**src/rtl/uart_full_duplex.sv**
```systemverilog
// 8N1 UART: independent transmitter and receiver in a single clock domain.
// Bytes go out LSB first on tx. Bytes received on rx are presented on rx_data with rx_done.
`timescale 1ns/1ps
module uart_full_duplex #(
   parameter int CLK_FREQ  = 50_000_000,
   parameter int BAUD_RATE = 115_200
) (
   input  logic       clk,
   input  logic       reset,
   input  logic       tx_start,
   input  logic [7:0] tx_data,
   input  logic       rx,
   output logic       tx,
   output logic [7:0] rx_data,
   output logic       tx_done,
   output logic       rx_done
);

   localparam int CLKS_PER_BIT = CLK_FREQ / BAUD_RATE;
   localparam int CNT_W        = $clog2(CLKS_PER_BIT);
   localparam logic [CNT_W-1:0] CNT_LAST = CNT_W'(CLKS_PER_BIT - 1);
   localparam logic [CNT_W-1:0] CNT_HALF = CNT_W'(CLKS_PER_BIT / 2 - 1);
   localparam logic [CNT_W-1:0] CNT_ONE  = CNT_W'(1);

   typedef enum logic [1:0] {IDLE, START, DATA, STOP} state_t;

   // Handshake: tx_start is accepted only while the transmitter is IDLE; tx_done
   // is a level that drops on acceptance and rises when the stop bit has ended.
   state_t           tx_state;
   logic [CNT_W-1:0] tx_cnt;
   logic [2:0]       tx_bit;
   logic [7:0]       tx_shift;

   always_ff @(posedge clk) begin
      if (reset) begin
         tx_state <= IDLE;
         tx_cnt   <= '0;
         tx_bit   <= '0;
         tx_shift <= '0;
         tx       <= 1'b1;
         tx_done  <= 1'b0;
      end else begin
         case (tx_state)
            IDLE: begin
               tx     <= 1'b1;
               tx_cnt <= '0;
               tx_bit <= '0;
               if (tx_start) begin
                  tx_shift <= tx_data;
                  tx_done  <= 1'b0;
                  tx       <= 1'b0;
                  tx_state <= START;
               end
            end
            START: begin
               if (tx_cnt == CNT_LAST) begin
                  tx_cnt   <= '0;
                  tx       <= tx_shift[0];
                  tx_shift <= {1'b0, tx_shift[7:1]};
                  tx_state <= DATA;
               end else begin
                  tx_cnt <= tx_cnt + CNT_ONE;
               end
            end
            DATA: begin
               if (tx_cnt == CNT_LAST) begin
                  tx_cnt <= '0;
                  if (tx_bit == 3'd7) begin
                     tx       <= 1'b1;
                     tx_state <= STOP;
                  end else begin
                     tx       <= tx_shift[0];
                     tx_shift <= {1'b0, tx_shift[7:1]};
                     tx_bit   <= tx_bit + 3'd1;
                  end
               end else begin
                  tx_cnt <= tx_cnt + CNT_ONE;
               end
            end
            STOP: begin
               if (tx_cnt == CNT_LAST) begin
                  tx_cnt   <= '0;
                  tx_done  <= 1'b1;
                  tx_state <= IDLE;
               end else begin
                  tx_cnt <= tx_cnt + CNT_ONE;
               end
            end
            default: tx_state <= IDLE;
         endcase
      end
   end

   // Two-flop synchroniser; both flops idle high so reset does not fake a start bit.
   logic rx_s1, rx_s2;

   always_ff @(posedge clk) begin
      if (reset) begin
         rx_s1 <= 1'b1;
         rx_s2 <= 1'b1;
      end else begin
         rx_s1 <= rx;
         rx_s2 <= rx_s1;
      end
   end

   state_t           rx_state;
   logic [CNT_W-1:0] rx_cnt;
   logic [2:0]       rx_bit;
   logic [7:0]       rx_shift;

   always_ff @(posedge clk) begin
      if (reset) begin
         rx_state <= IDLE;
         rx_cnt   <= '0;
         rx_bit   <= '0;
         rx_shift <= '0;
         rx_data  <= '0;
         rx_done  <= 1'b0;
      end else begin
         case (rx_state)
            IDLE: begin
               rx_cnt <= '0;
               rx_bit <= '0;
               if (!rx_s2) begin
                  rx_done  <= 1'b0;
                  rx_state <= START;
               end
            end
            START: begin
               // Half-bit check aligns all later samples to bit centres.
               if (rx_cnt == CNT_HALF) begin
                  rx_cnt   <= '0;
                  rx_state <= rx_s2 ? IDLE : DATA;
               end else begin
                  rx_cnt <= rx_cnt + CNT_ONE;
               end
            end
            DATA: begin
               if (rx_cnt == CNT_LAST) begin
                  rx_cnt   <= '0;
                  rx_shift <= {rx_s2, rx_shift[7:1]};
                  rx_bit   <= rx_bit + 3'd1;
                  if (rx_bit == 3'd7) rx_state <= STOP;
               end else begin
                  rx_cnt <= rx_cnt + CNT_ONE;
               end
            end
            STOP: begin
               // Leaving at the stop-bit centre leaves half a bit to catch the next start.
               if (rx_cnt == CNT_LAST) begin
                  rx_cnt   <= '0;
                  rx_state <= IDLE;
                  if (rx_s2) begin
                     rx_data <= rx_shift;
                     rx_done <= 1'b1;
                  end
               end else begin
                  rx_cnt <= rx_cnt + CNT_ONE;
               end
            end
            default: rx_state <= IDLE;
         endcase
      end
   end

endmodule

```
**config.mk**
```make
export PLATFORM = ihp-sg13g2
export DESIGN_NAME = uart_full_duplex
export DESIGN_NICKNAME = d
export VERILOG_FILES = /design/src/rtl/uart_full_duplex.sv
export SDC_FILE = /design/constraint.sdc
export NUM_CORES = 1
export LEC_CHECK = 0
export BUFFER_PORTS_ARGS = -buffer_cell sg13g2_buf_2
export CORE_MARGIN = 30
export CORE_UTILIZATION = 31
export CTS_CLUSTER_SIZE = 6
export DETAILED_ROUTE_END_ITERATION = 12
export PLACE_DENSITY = 0.51
export SETUP_SLACK_MARGIN = 0.5
export SLEW_MARGIN = 10
export SYNTH_ARGS = -nofsm -noshare
export SYNTH_HDL_FRONTEND = slang
export SYNTH_SLANG_ARGS = --single-unit
export TNS_END_PERCENT = 20
```
**constraint.sdc**
```tcl
create_clock -name clk -period 3.9 [get_ports clk]
set_clock_uncertainty 0.1 [all_clocks]
set_input_delay 0.195 -clock clk [delete_from_list [all_inputs] [get_ports clk]]
set_output_delay 0.195 -clock clk [all_outputs]
set_load 0.05 [all_outputs]
```
# Word-level counts from Yosys, hierarchy flattened
# Index checks and enable logic that the tools add are counted.
[totals] regBits=57 input_bits=12 out_inout_bits=11 elab_cells=100
[classes] add_sub_neg=4 eq_ne=23 mux=40 reduce_logical=19
[ops] op="8-bit two-way mux" n=4
[ops] op="9-bit two-way mux" n=3
[ops] op="9-bit one-hot mux with 3 select lines" n=1
[ops] op="2-bit inequality test (second input constant)" n=12
[ops] op="8-bit one-hot mux with 3 select lines" n=1
[ops] op="2-bit two-way mux" n=11
[ops] op="9-bit by 1-bit adder with 9-bit output (second input constant)" n=2
[ops] op="9-bit == test (second input constant)" n=2
[ops] op="9-bit one-hot mux with 2 select lines" n=1
[ops] op="2-bit one-hot mux with 4 select lines" n=2
[ops] op="5-bit AND reduction" n=3
[ops] op="3-bit one-hot mux with 2 select lines" n=2
[ops] op="3-bit AND reduction" n=4
[ops] op="9-bit by 8-bit == test with 1-bit output (second input constant)" n=1
[ops] op="1-bit two-way mux" n=9
[ops] op="3-bit two-way mux" n=3
[ops] op="2-bit == test (second input constant)" n=4
[ops] op="2-bit nonzero test" n=4
[ops] op="3-bit by 1-bit adder with 3-bit output (second input constant)" n=2
[ops] op="3-bit == test (second input constant)" n=2
[ops] op="2-bit by 1-bit == test with 1-bit output (second input constant)" n=2
[ops] op="2-bit logical NOT" n=2
[ops] op="1-bit one-hot mux with 2 select lines" n=2
[ops] op="2-bit AND reduction" n=2
[ops] op="5 further kinds" n=5

# Logic depth before layout (Yosys ltp)
# Gate-level depths: netlist of the first run.
[depth] word_depth=4 mapped_depth=8 mapped_depth_nobuf=5

# Worst setup path after synthesis of the first run
# No wires, ideal clock.
[synth_path] path_kind="reg-to-reg" from="register rx_cnt[3]" to="register rx_data[6]" setup_ns=0.126 arrival_ns=1.031 path_slack_ns=2.642 path_stages_with_launch=8 synth_period_minus_slack_ns=1.258 cell_sequence="dfrbpq_1 > nand2b_2 > nor4_2 > and4_1 > buf_8 > buf_16 > nand2b_1 > a21oi_2"
[synth_via] elab_chain_cells=2
[synth_rtl] element="from (decl)" line_no="108" text="logic [CNT_W-1:0] rx_cnt;"
[synth_rtl] element="from (signal assigned)" line_no="136" text="rx_cnt <= rx_cnt + CNT_ONE;"
[synth_rtl] element="from (signal assigned)" line_no="146" text="rx_cnt <= rx_cnt + CNT_ONE;"
[synth_rtl] element="from (signal assigned)" line_no="159" text="rx_cnt <= rx_cnt + CNT_ONE;"
[synth_rtl] element="9-bit == test" line_no="151" text="if (rx_cnt == CNT_LAST) begin"
[synth_rtl] element="3-bit AND reduction (no line)"
[synth_rtl] element="to (signal assigned)" line_no="155" text="rx_data <= rx_shift;"
[synth_rtl] element="to (decl)" line_no="14" text="output logic [7:0] rx_data,"
# Every way passes these cells.
# A chain may end at the register's enable or synchronous reset.

# Final worst setup path of the first run
[layout_path] from="register rx_cnt[0]" to="register rx_shift[2]"
[layout_via] elab_chain_cells=2
[layout_rtl] element="9-bit == test" line_no="140" text="if (rx_cnt == CNT_LAST) begin"
[layout_rtl] element="2-bit AND reduction (no line)"
[layout_rtl] element="to (signal assigned)" line_no="142" text="rx_shift <= {rx_s2, rx_shift[7:1]};"
[layout_rtl] element="to (decl)" line_no="110" text="logic [7:0] rx_shift;"
# Every way passes these cells.

==> qor.txt, run 1 <==
Synth warnings = 1
worst-skew pair later-pin latency = 330 ps
hold buffer count at CTS = 9
crit path DAT = 1850 ps
layout cell share with drive strength beyond 1 = 13.1%
Metal2 Use GR = 8.52%
Clock Pin Slew Worst Setup and Hold Paths = 30 ps
CTS tree = done
hpwl dp = 6480 µm
synth unique cells = 34
Starting DRT DRC Count = 84
postcts setup bufs = 0
vias per cell = 5.47
Initial Util = 32.0%
core box area = 16900 µm²
Worst VDD drop = 3.30 mV
GR Overflow Total = 0
Metal2 WL = 4790 µm
WL/cell = 20.8 µm
multi-input logic area = 2340 µm²
Inserted Clock Buffers = 17
GP Congestion = 0.462
Metal4 Resource Use GR = 0%
worst hold margin = 72.0 ps
Root Driver = buf_4
Setup TNS = 0 ps
Port-buffer cells = 22
# DRC = 0
final WL = 8710 µm
# Max-Cap Violations = 0
Max Clk Rate = 577 MHz
# fillers = 1083
Sequential Area = 2790 µm²
area delta synth->final = 20.4%
routed vias = 2291
initial antenna violation count = 0
synthesized area = 5400 µm²
H-Tree Depth = 4
CP peak stage delay = 570 ps
Sinks on Clock Net = 57
RSZ-0062 raised after global routing = no
required time of the critical path = 4020 ps
# diodes = 0
first-pass GRT wire length = 14400 µm
Worst Path Buf+Inv = 0
first-pass iteration count of the detailed router = 4
Slew Limit Headroom = 76.6%
final period utilization = 44.5%
Post-Syn Instances = 309
final hold vios = 0
synthesized flop and latch total = 57
Metal3 Routed Length = 3880 µm
GR Util Metal3 = 5.57%
Max FO, Critical Path = 8
CP startpoint kind = flop
worst-margin pin slew = 586 ps
largest net degree at the start of global routing = 17
Post-CTS Resized = 0
Final Cell Area = 6500 µm²
post-synthesis average cell area = 17.5 µm²
nets = 426
CP max-delay cell = nand4_1
Hold WC Path Type = in2reg
I/O Pins = 23
Crit. End Element = flop
run status = complete, but fails checks
Tapcells = 0
dpl cell area = 5910 µm²
post-route ant nets = 0
pre-CTS setup slack = 2180 ps
Die W = 192 µm
failing checks = max-fanout violations
layer with the highest usage = Metal2
setup violators final = 0
leakage power = 676 nW
power per standard cell area = 208 nW/µm²
Bufs on Longest Clock Path = 2
number of global-route vias before repair = 2408
Tot GR Track Use = 3.44%
Metal4 Routed Length = 44 µm
die area = 36900 µm²
final core occ = 38.5%
crit path cell chain = nand2b_2, nor4_2, nand4_1, mux2_1, and2_1
die height = 192 µm
final slew viol count = 0
delay-heaviest family, CP = simple AND/OR/NAND/NOR gates
Row Count = 34
final worst slack = 2170 ps
max-fanout violation count = 1
minimum clock period = 1730 ps
post-synthesis sequential area ratio = 51.7%
Setup CP Type = reg2reg
placed cells by master, fill, tap and decap left out, types with 2 or more instances in the layout:
cell type,n
dlygate4sd3_1,10
a21o_1,4
o21ai_1,4
tiehi,57
or2_1,3
mux2_1,10
xor2_1,7
nand2_1,16
and4_1,3
nor2b_1,10
a21oi_1,16
inv_1,18
nand2b_1,15
buf_2,22
a221oi_1,9
nor4_1,4
a21oi_2,2
buf_1,14
buf_8,16
xnor2_1,11
nor2_1,29
nand4_1,13
nor3_1,19
and2_1,13
nand3_1,16
a22oi_1,4
dfrbpq_1,57
nand2_2,9
nor4_2,3
path summary, 6_finish.rpt:
path              cells past startpoint  slack [ps]                       end                  from
setup / recovery                      5        2170  rx_shift[2]$_SDFFE_PP0P_  rx_cnt[0]$_SDFF_PP0_
hold / removal                        4          70  tx_state[0]$_SDFFE_PP0P_              tx_start
setup reg to reg                      5        2170  rx_shift[2]$_SDFFE_PP0P_  rx_cnt[0]$_SDFF_PP0_
hold reg to reg                       1         180          rx_s2$_SDFF_PP1_      rx_s1$_SDFF_PP1_
cell families after synthesis:
logic type | synth area share, %
compound gates | 8.06
xor+xnor | 4.84
buf+inv | 4.80
flops | 51.7
mux | 3.36
other cells | 0.134
simple gates | 27.1
report_power, final:
| group | total [mW] | internal, mW | switching (mW) |
|---|---|---|---|
| Sequential | 0.808 | 0.802 | 0.00575 |
| Clock | 0.488 | 0.314 | 0.174 |
| Combinational | 0.0564 | 0.0247 | 0.0317 |
sequential cells by signal, summed over array words and instances, names as in the netlist, 2 cells and up:
register and cells:
tx_bit 3, tx_cnt 9, tx_shift 8, rx_state 2, tx_state 2, rx_data 8
rx_bit 3, rx_shift 8, rx_cnt 9
per-stage QoR:
stage / power, mW / instances
floorplan: 0.852 / 365
global placement: 0.865 / 385
detailed placement: 0.865 / 385
CTS: 1.36 / 418
global route: 1.40 / 419
finish: 1.35 / 419
area by class of cell:
| type | instances | share of cell area [%] |
|---|---|---|
| clock buffer | 17 | 6.03 |
| clock inverter | 7 | 0.586 |
| inverter | 11 | 0.921 |
| multi-input combinational | 224 | 36.0 |
| sequential | 57 | 42.9 |
| tie | 57 | 6.36 |
| timing repair buffer | 46 | 7.14 |
synthesized netlist by cell type:
master | number | area (µm²)
a21o_1 | 4 | 50.8
a21oi_1 | 16 | 145
a21oi_2 | 2 | 29.0
a221oi_1 | 9 | 131
a22oi_1 | 4 | 43.4
and2_1 | 13 | 118
and3_1 | 1 | 12.7
and4_1 | 3 | 43.5
buf_1 | 9 | 65.3
buf_16 | 1 | 45.4
buf_2 | 3 | 27.2
buf_4 | 1 | 14.5
buf_8 | 2 | 47.2
dfrbpq_1 | 57 | 2790
inv_1 | 11 | 59.9
mux2_1 | 10 | 181
nand2_1 | 16 | 116
nand2_2 | 9 | 98.0
nand2b_1 | 15 | 136
nand2b_2 | 1 | 14.5
nand3_1 | 16 | 145
nand3b_1 | 1 | 12.7
nand4_1 | 13 | 142
nor2_1 | 29 | 210
nor2b_1 | 10 | 90.7
nor3_1 | 19 | 172
nor3_2 | 1 | 16.3
nor4_1 | 4 | 43.5
nor4_2 | 3 | 65.3
o21ai_1 | 4 | 36.3
or2_1 | 3 | 27.2
tiehi | 1 | 7.26
xnor2_1 | 11 | 160
xor2_1 | 7 | 102
worst register-to-register path: stages, from the launching register on:
cell and delay, ps:
dfrbpq_1 270, nand2b_2 80, nor4_2 270, nand4_1 570
mux2_1 240, and2_1 90
metal layers:
metal   vias up  part of all wire (%)
Metal5        -                     0
Metal4        0                  0.51
Metal3        8                    45
Metal2     1009                    55
Metal1     1274                     -
Note: power is estimated with default switching activity, not from simulation.
==> run 2: changes to the inputs <==
--- a/config.mk
+++ b/config.mk
@@ -10,7 +10,7 @@
 export CORE_UTILIZATION = 31
 export CTS_CLUSTER_SIZE = 6
 export DETAILED_ROUTE_END_ITERATION = 12
-export PLACE_DENSITY = 0.51
+export PLACE_DENSITY = 0.53
 export SETUP_SLACK_MARGIN = 0.5
 export SLEW_MARGIN = 10
 export SYNTH_ARGS = -nofsm -noshare
==> constraint.sdc (replaced) <==
create_clock -name clk -period 1.41 [get_ports clk]
set_clock_uncertainty 0.1 [all_clocks]
set_input_delay 0.0705 -clock clk [delete_from_list [all_inputs] [get_ports clk]]
set_output_delay 0.0705 -clock clk [all_outputs]
set_load 0.05 [all_outputs]
==> qor.txt, run 2 (synthesis gave the netlist of run 1 again) <==
CP startpoint kind = flop
power per standard cell area = 530 nW/µm² (+150%)
leakage power = 637 nW (-5.7%)
# Max-Cap Violations = 0 (unchanged)
Root Driver = buf_4
commonest non-fill, non-tap cell in the layout = tiehi
worst-skew pair later-pin latency = 330 ps (about the same)
Worst R2R Path Depth = 6 (+1)
P_sw = 623 µW (+190%)
die height = 192 µm (unchanged)
nets = 481 (+13%)
Clock Pin Slew Worst Setup and Hold Paths = 30 ps (about the same)
Slew Limit Headroom = 91.7% (+15 points)
CP Launch Point = rx_cnt[3]$_SDFF_PP0_
Crit. End Element = flop
HP Start = reset
P_int = 3.24 mW (+180%)
max-fanout violation count = 1 (unchanged)
I/O Pins = 23 (unchanged)
Worst Hold End = rx_bit[2]$_SDFFE_PP0P_
r2r startpoint = rx_cnt[3]$_SDFF_PP0_
CP max-delay cell = and4_2
Clk network pwr share = 36.9% (+0.8 points)
Port-buffer cells = 22 (unchanged)
worst hold path cell count = 5 (+1)
GR Overflow Total = 0 (unchanged)
Setup TNS = 0 ps (unchanged)
combinational power share = 5.4% (+1.2 points)
most frequent cells in the layout = 57 x tiehi, 48 x buf_1, 43 x dfrbpq_1, 36 x buf_2, 23 x nor2_1
WL/cell = 20.4 µm (-1.9%)
setup violators final = 0 (unchanged)
# DRC = 0 (unchanged)
largest registers = rx_cnt x9, tx_cnt x9
crit path DAT = 1310 ps (-540 ps)
final WL = 9810 µm (+13%)
core box area = 16900 µm² (unchanged)
Reg-to-Reg End = rx_data[1]$_SDFFE_PP0P_
Inserted Clock Buffers = 17 (unchanged)
Row Count = 34 (unchanged)
Die W = 192 µm (unchanged)
crit path cell chain = nand2b_2, nor4_2, and4_2, buf_8, nand2b_1, a21oi_1
post-route ant nets = 0 (unchanged)
CP peak stage delay = 300 ps (-270 ps)
worst hold margin = 16.0 ps (-56.0 ps)
worst-margin pin slew = 207 ps (-378 ps)
required time of the critical path = 1510 ps (-2510 ps)
Max FO, Critical Path = 7 (-1)
reg-to-reg setup timing slack = 200 ps (-1970 ps)
routed vias = 2539 (+11%)
failing checks = max-fanout violations
RSZ-0062 raised after global routing = yes
Setup CP Type = reg2reg
largest net degree at the start of global routing = 17 (unchanged)
Bufs on Longest Clock Path = 2 (unchanged)
die area = 36900 µm² (unchanged)
Tapcells = 0 (unchanged)
Tot GR Track Use = 3.73% (+0.29 points)
minimum clock period = 1210 ps (-523 ps)
run status = complete, but fails checks
first-pass iteration count of the detailed router = 4 (unchanged)
Max Clk Rate = 826 MHz (+43%)
GP Congestion = 0.460 (-0.43%)
first-pass GRT wire length = 15800 µm (+9.7%)
hpwl dp = 6710 µm (+3.5%)
Sinks on Clock Net = 57 (unchanged)
final period utilization = 85.9% (+41 points)
number of global-route vias before repair = 2586 (+7.4%)
final slew viol count = 0 (unchanged)
layout cell share with drive strength beyond 1 = 24.9% (+12 points)
initial antenna violation count = 0 (unchanged)
Hold WC Path Type = in2reg
sequential power share = 57.7% (-2.0 points)
H-Tree Depth = 4 (unchanged)
final hold vios = 0 (unchanged)
sw frac = 16.1% (+0.48 points)
vias per cell = 5.28 (-3.5%)
CTS tree = done
Starting DRT DRC Count = 104 (+24%)
area delta synth->final = 35.0%
Initial Util = 32.0% (unchanged)
# diodes = 0 (unchanged)
Worst VDD drop = 7.35 mV (+120%)
-- run 2: through the flow --
| step | total power, mW | util [%] | setup slack (ps) | cells | instance area [µm²] |
|---|---|---|---|---|---|
| after floorplan | 2.36 | - | 212 | 365 | 5810 |
| after global placement | 2.40 | 35.7 | 120 | 400 | 6030 |
| after detailed placement | 2.40 | 35.7 | 87.0 | 400 | 6030 |
| after CTS | 3.90 | 42.1 | 178 | 466 | 7120 |
| after global routing | 4.01 | 43.1 | 101 | 481 | 7290 |
| final | 3.87 | 43.1 | 199 | 481 | 7290 |
-- run 2: how the worst max path moves through the flow --
stage	endpoint	slack [ps]	cells after the start
after CTS	rx_data[1]$_SDFFE_PP0P_	180	6
after floorplan	rx_data[6]$_SDFFE_PP0P_	210	8
after global routing	rx_bit[2]$_SDFFE_PP0P_	100	7
after detailed placement	tx_shift[4]$_SDFFE_PP0P_	90	5
after global placement	tx$_SDFFE_PP1P_	120	5
final	rx_data[1]$_SDFFE_PP0P_	200	6
-- run 2: final cells by class --
cell class / instances / area, µm²
Timing Repair Buffer: 101 / 1050
Tie cell: 57 / 414
Clock buffer: 24 / 443
Multi-Input combinational cell: 224 / 2460
Clock inverter: 7 / 38.1
Sequential cell: 57 / 2820
Fill cell: 1033 / 9610
Inverter: 11 / 65.3
-- run 2: critical path: cells and delay by family, from the launching register on --
family,cells,cell delay [ps]
simple gates,4,630
flops,1,180
buf+inv,1,110
compound gates,1,50
-- run 2: what timing repair did --
action                     CTS  global route
gates resized for setup     40            20
setup buffers               20            15
setup endpoints to repair   53            55
pin swaps                   15            17
hold buffers                15             0
hold endpoints to repair    17             0
-- run 2: power groups by stage --
| stage | Sequential [mW] | Combinational, mW | Clock, mW |
|---|---|---|---|
| floorplan | 2.25 | 0.103 | 0 |
| global placement | 2.25 | 0.149 | 0 |
| detailed placement | 2.25 | 0.151 | 0 |
| CTS | 2.23 | 0.193 | 1.47 |
| global route | 2.23 | 0.229 | 1.54 |
| finish | 2.23 | 0.208 | 1.43 |
-- run 2: per-layer routing --
layer / vias to the layer above / GRT usage [%] / wire (µm)
Metal1: 1399 / - / -
Metal3: 48 / 5.52 / 3910
Metal4: 0 / 0 / 223
Metal5: - / 0 / 0
Metal2: 1092 / 9.88 / 5680
==> run 3: changes to the inputs <==
--- a/config.mk
+++ b/config.mk
@@ -10,6 +10,7 @@
 export CORE_UTILIZATION = 31
 export CTS_CLUSTER_SIZE = 6
 export DETAILED_ROUTE_END_ITERATION = 12
+export HOLD_SLACK_MARGIN = 0.12
 export PLACE_DENSITY = 0.53
 export SETUP_SLACK_MARGIN = 0.5
 export SLEW_MARGIN = 10
==> qor.txt, run 3 (synthesis gave the netlist of run 1 again) <==
run status = complete, but fails checks
failing checks = max-fanout violations
GP Congestion = 0.460 (unchanged)
power per standard cell area = 527 nW/µm² (-0.71%)
combinational power share = 5.5% (about the same)
final slew viol count = 0 (unchanged)
Slew Limit Headroom = 91.8% (+0.10 points)
GR Overflow Total = 0 (unchanged)
final worst slack = 186 ps (-12.9 ps)
die height = 192 µm (unchanged)
routed vias = 2549 (+0.39%)
Hold WC Path Type = in2reg
I/O Pins = 23 (unchanged)
sw frac = 16.2% (+0.13 points)
pre-CTS setup slack = 87.0 ps (unchanged)
# diodes = 0 (unchanged)
worst-margin pin slew = 205 ps (-2.50 ps)
Port-buffer cells = 22 (unchanged)
CP startpoint kind = flop
crit path DAT = 1330 ps (+20 ps)
Root Driver = buf_4
layer with the highest usage = Metal2
nets = 485 (+0.83%)
crit path cell chain = nand2b_2, nor4_2, and4_2, buf_8, nand2b_1, a21oi_1
Row Count = 34 (unchanged)
setup violators final = 0 (unchanged)
layout cell share with drive strength beyond 1 = 24.1% (-0.82 points)
final core occ = 43.6% (+0.45 points)
Tapcells = 0 (unchanged)
Setup TNS = 0 ps (unchanged)
GR Util Metal3 = 5.56% (+0.038 points)
WL/cell = 20.2 µm (-0.73%)
CP peak stage delay = 320 ps (+20 ps)
# DRC = 0 (unchanged)
Sinks on Clock Net = 57 (unchanged)
Starting DRT DRC Count = 97 (-6.7%)
P_int = 3.25 mW (+0.18%)
leakage power = 635 nW (-0.38%)
Metal2 Use GR = 9.82% (-0.060 points)
Worst VDD drop = 7.45 mV (+1.4%)
vias per cell = 5.26 (-0.43%)
sequential power share = 57.5% (-0.2 points)
final WL = 9820 µm (about the same)
area delta synth->final = 36.4%
Bufs on Longest Clock Path = 2 (unchanged)
core box area = 16900 µm² (unchanged)
Max FO, Critical Path = 7 (unchanged)
first-pass iteration count of the detailed router = 4 (unchanged)
worst hold margin = 144 ps (+128 ps)
hpwl dp = 6710 µm (unchanged)
largest net degree at the start of global routing = 17 (unchanged)
die area = 36900 µm² (unchanged)
RSZ-0062 raised after global routing = yes
post-route ant nets = 0 (unchanged)
required time of the critical path = 1510 ps (about the same)
number of global-route vias before repair = 2590 (+0.15%)
Metal4 Resource Use GR = 0% (unchanged)
Clock Pin Slew Worst Setup and Hold Paths = 30 ps (about the same)
max-fanout violation count = 1 (unchanged)
most frequent cells in the layout = 57 x tiehi, 49 x buf_1, 46 x dfrbpq_1, 34 x buf_2, 23 x buf_8
H-Tree Depth = 4 (unchanged)
commonest non-fill, non-tap cell in the layout = tiehi
Clk network pwr share = 36.9% (about the same)
P_sw = 630 µW (+1.1%)
minimum clock period = 1220 ps (+12.9 ps)
# Max-Cap Violations = 0 (unchanged)
Crit. End Element = flop
worst-skew pair later-pin latency = 330 ps (about the same)
first-pass GRT wire length = 15800 µm (about the same)
final hold vios = 0 (unchanged)
Tot GR Track Use = 3.73% (about the same)
Initial Util = 32.0% (unchanged)
Die W = 192 µm (unchanged)
final period utilization = 86.8% (+0.91 points)
CTS tree = done
Power, Total = 3.88 mW (+0.33%)
CP max-delay cell = and4_2
Inserted Clock Buffers = 17 (unchanged)
initial antenna violation count = 0 (unchanged)
Max Clk Rate = 817 MHz (-1.1%)
Setup CP Type = reg2reg
largest registers = rx_cnt x9, tx_cnt x9
run 3: per-stage QoR:
| stage | instances | cell area, µm² |
|---|---|---|
| after floorplan | 365 | 5810 |
| after global placement | 400 | 6030 |
| after detailed placement | 400 | 6030 |
| after CTS | 467 | 7140 |
| after global routing | 485 | 7370 |
| final | 485 | 7370 |
run 3: worst paths after layout:
| kind | end | depth (start not counted) | slack [ps] | startpoint |
|---|---|---|---|---|
| setup / recovery | rx_data[1]$_SDFFE_PP0P_ | 6 | 190 | rx_cnt[3]$_SDFF_PP0_ |
| hold / removal | rx_shift[1]$_SDFFE_PP0P_ | 5 | 140 | reset |
| setup reg to reg | rx_data[1]$_SDFFE_PP0P_ | 6 | 190 | rx_cnt[3]$_SDFF_PP0_ |
| hold reg to reg | rx_data[0]$_SDFFE_PP0P_ | 2 | 200 | rx_data[0]$_SDFFE_PP0P_ |
run 3: cell type report:
class                           instances  area (µm²)
Clock buffer                           24         443
Clock inverter                          7        38.1
Fill cell                            1030        9530
Inverter                               11        65.3
Multi-Input combinational cell        224        2460
Sequential cell                        57        2810
Tie cell                               57         414
Timing Repair Buffer                  105        1130
run 3: layer usage:
layer | vias up | routed length, µm | part of all wire, %
Metal5 | - | 13 | 0.13
Metal4 | 3 | 319 | 3.2
Metal3 | 53 | 3890 | 40
Metal2 | 1083 | 5600 | 57
Metal1 | 1410 | - | -
run 3: what timing repair did:
action                                  in CTS  in global routing
setup buffers                               20                 15
endpoints found under the setup margin      53                 55
pin swaps                                   15                 15
hold endpoints to repair                    33                 20
hold buffers                                16                  3
resized for setup                           40                 18
run 3: worst max-delay path: cells and delay by family, from the launching register on:
family	cells	cell delay, ps
AND/OR/NAND/NOR	4	650
AO/OA/AOI/OAI	1	50
buffers and inverters	1	120
flip-flops	1	180
run 3: power by group through the flow:
stage          clock, mW  combinational (mW)  sequential [mW]
2_1_floorplan          0               0.103             2.25
3_3_place_gp           0               0.149             2.25
3_5_place_dp           0               0.151             2.25
4_1_cts             1.47               0.195             2.23
5_1_grt             1.54               0.236             2.23
6_report            1.43               0.215             2.23
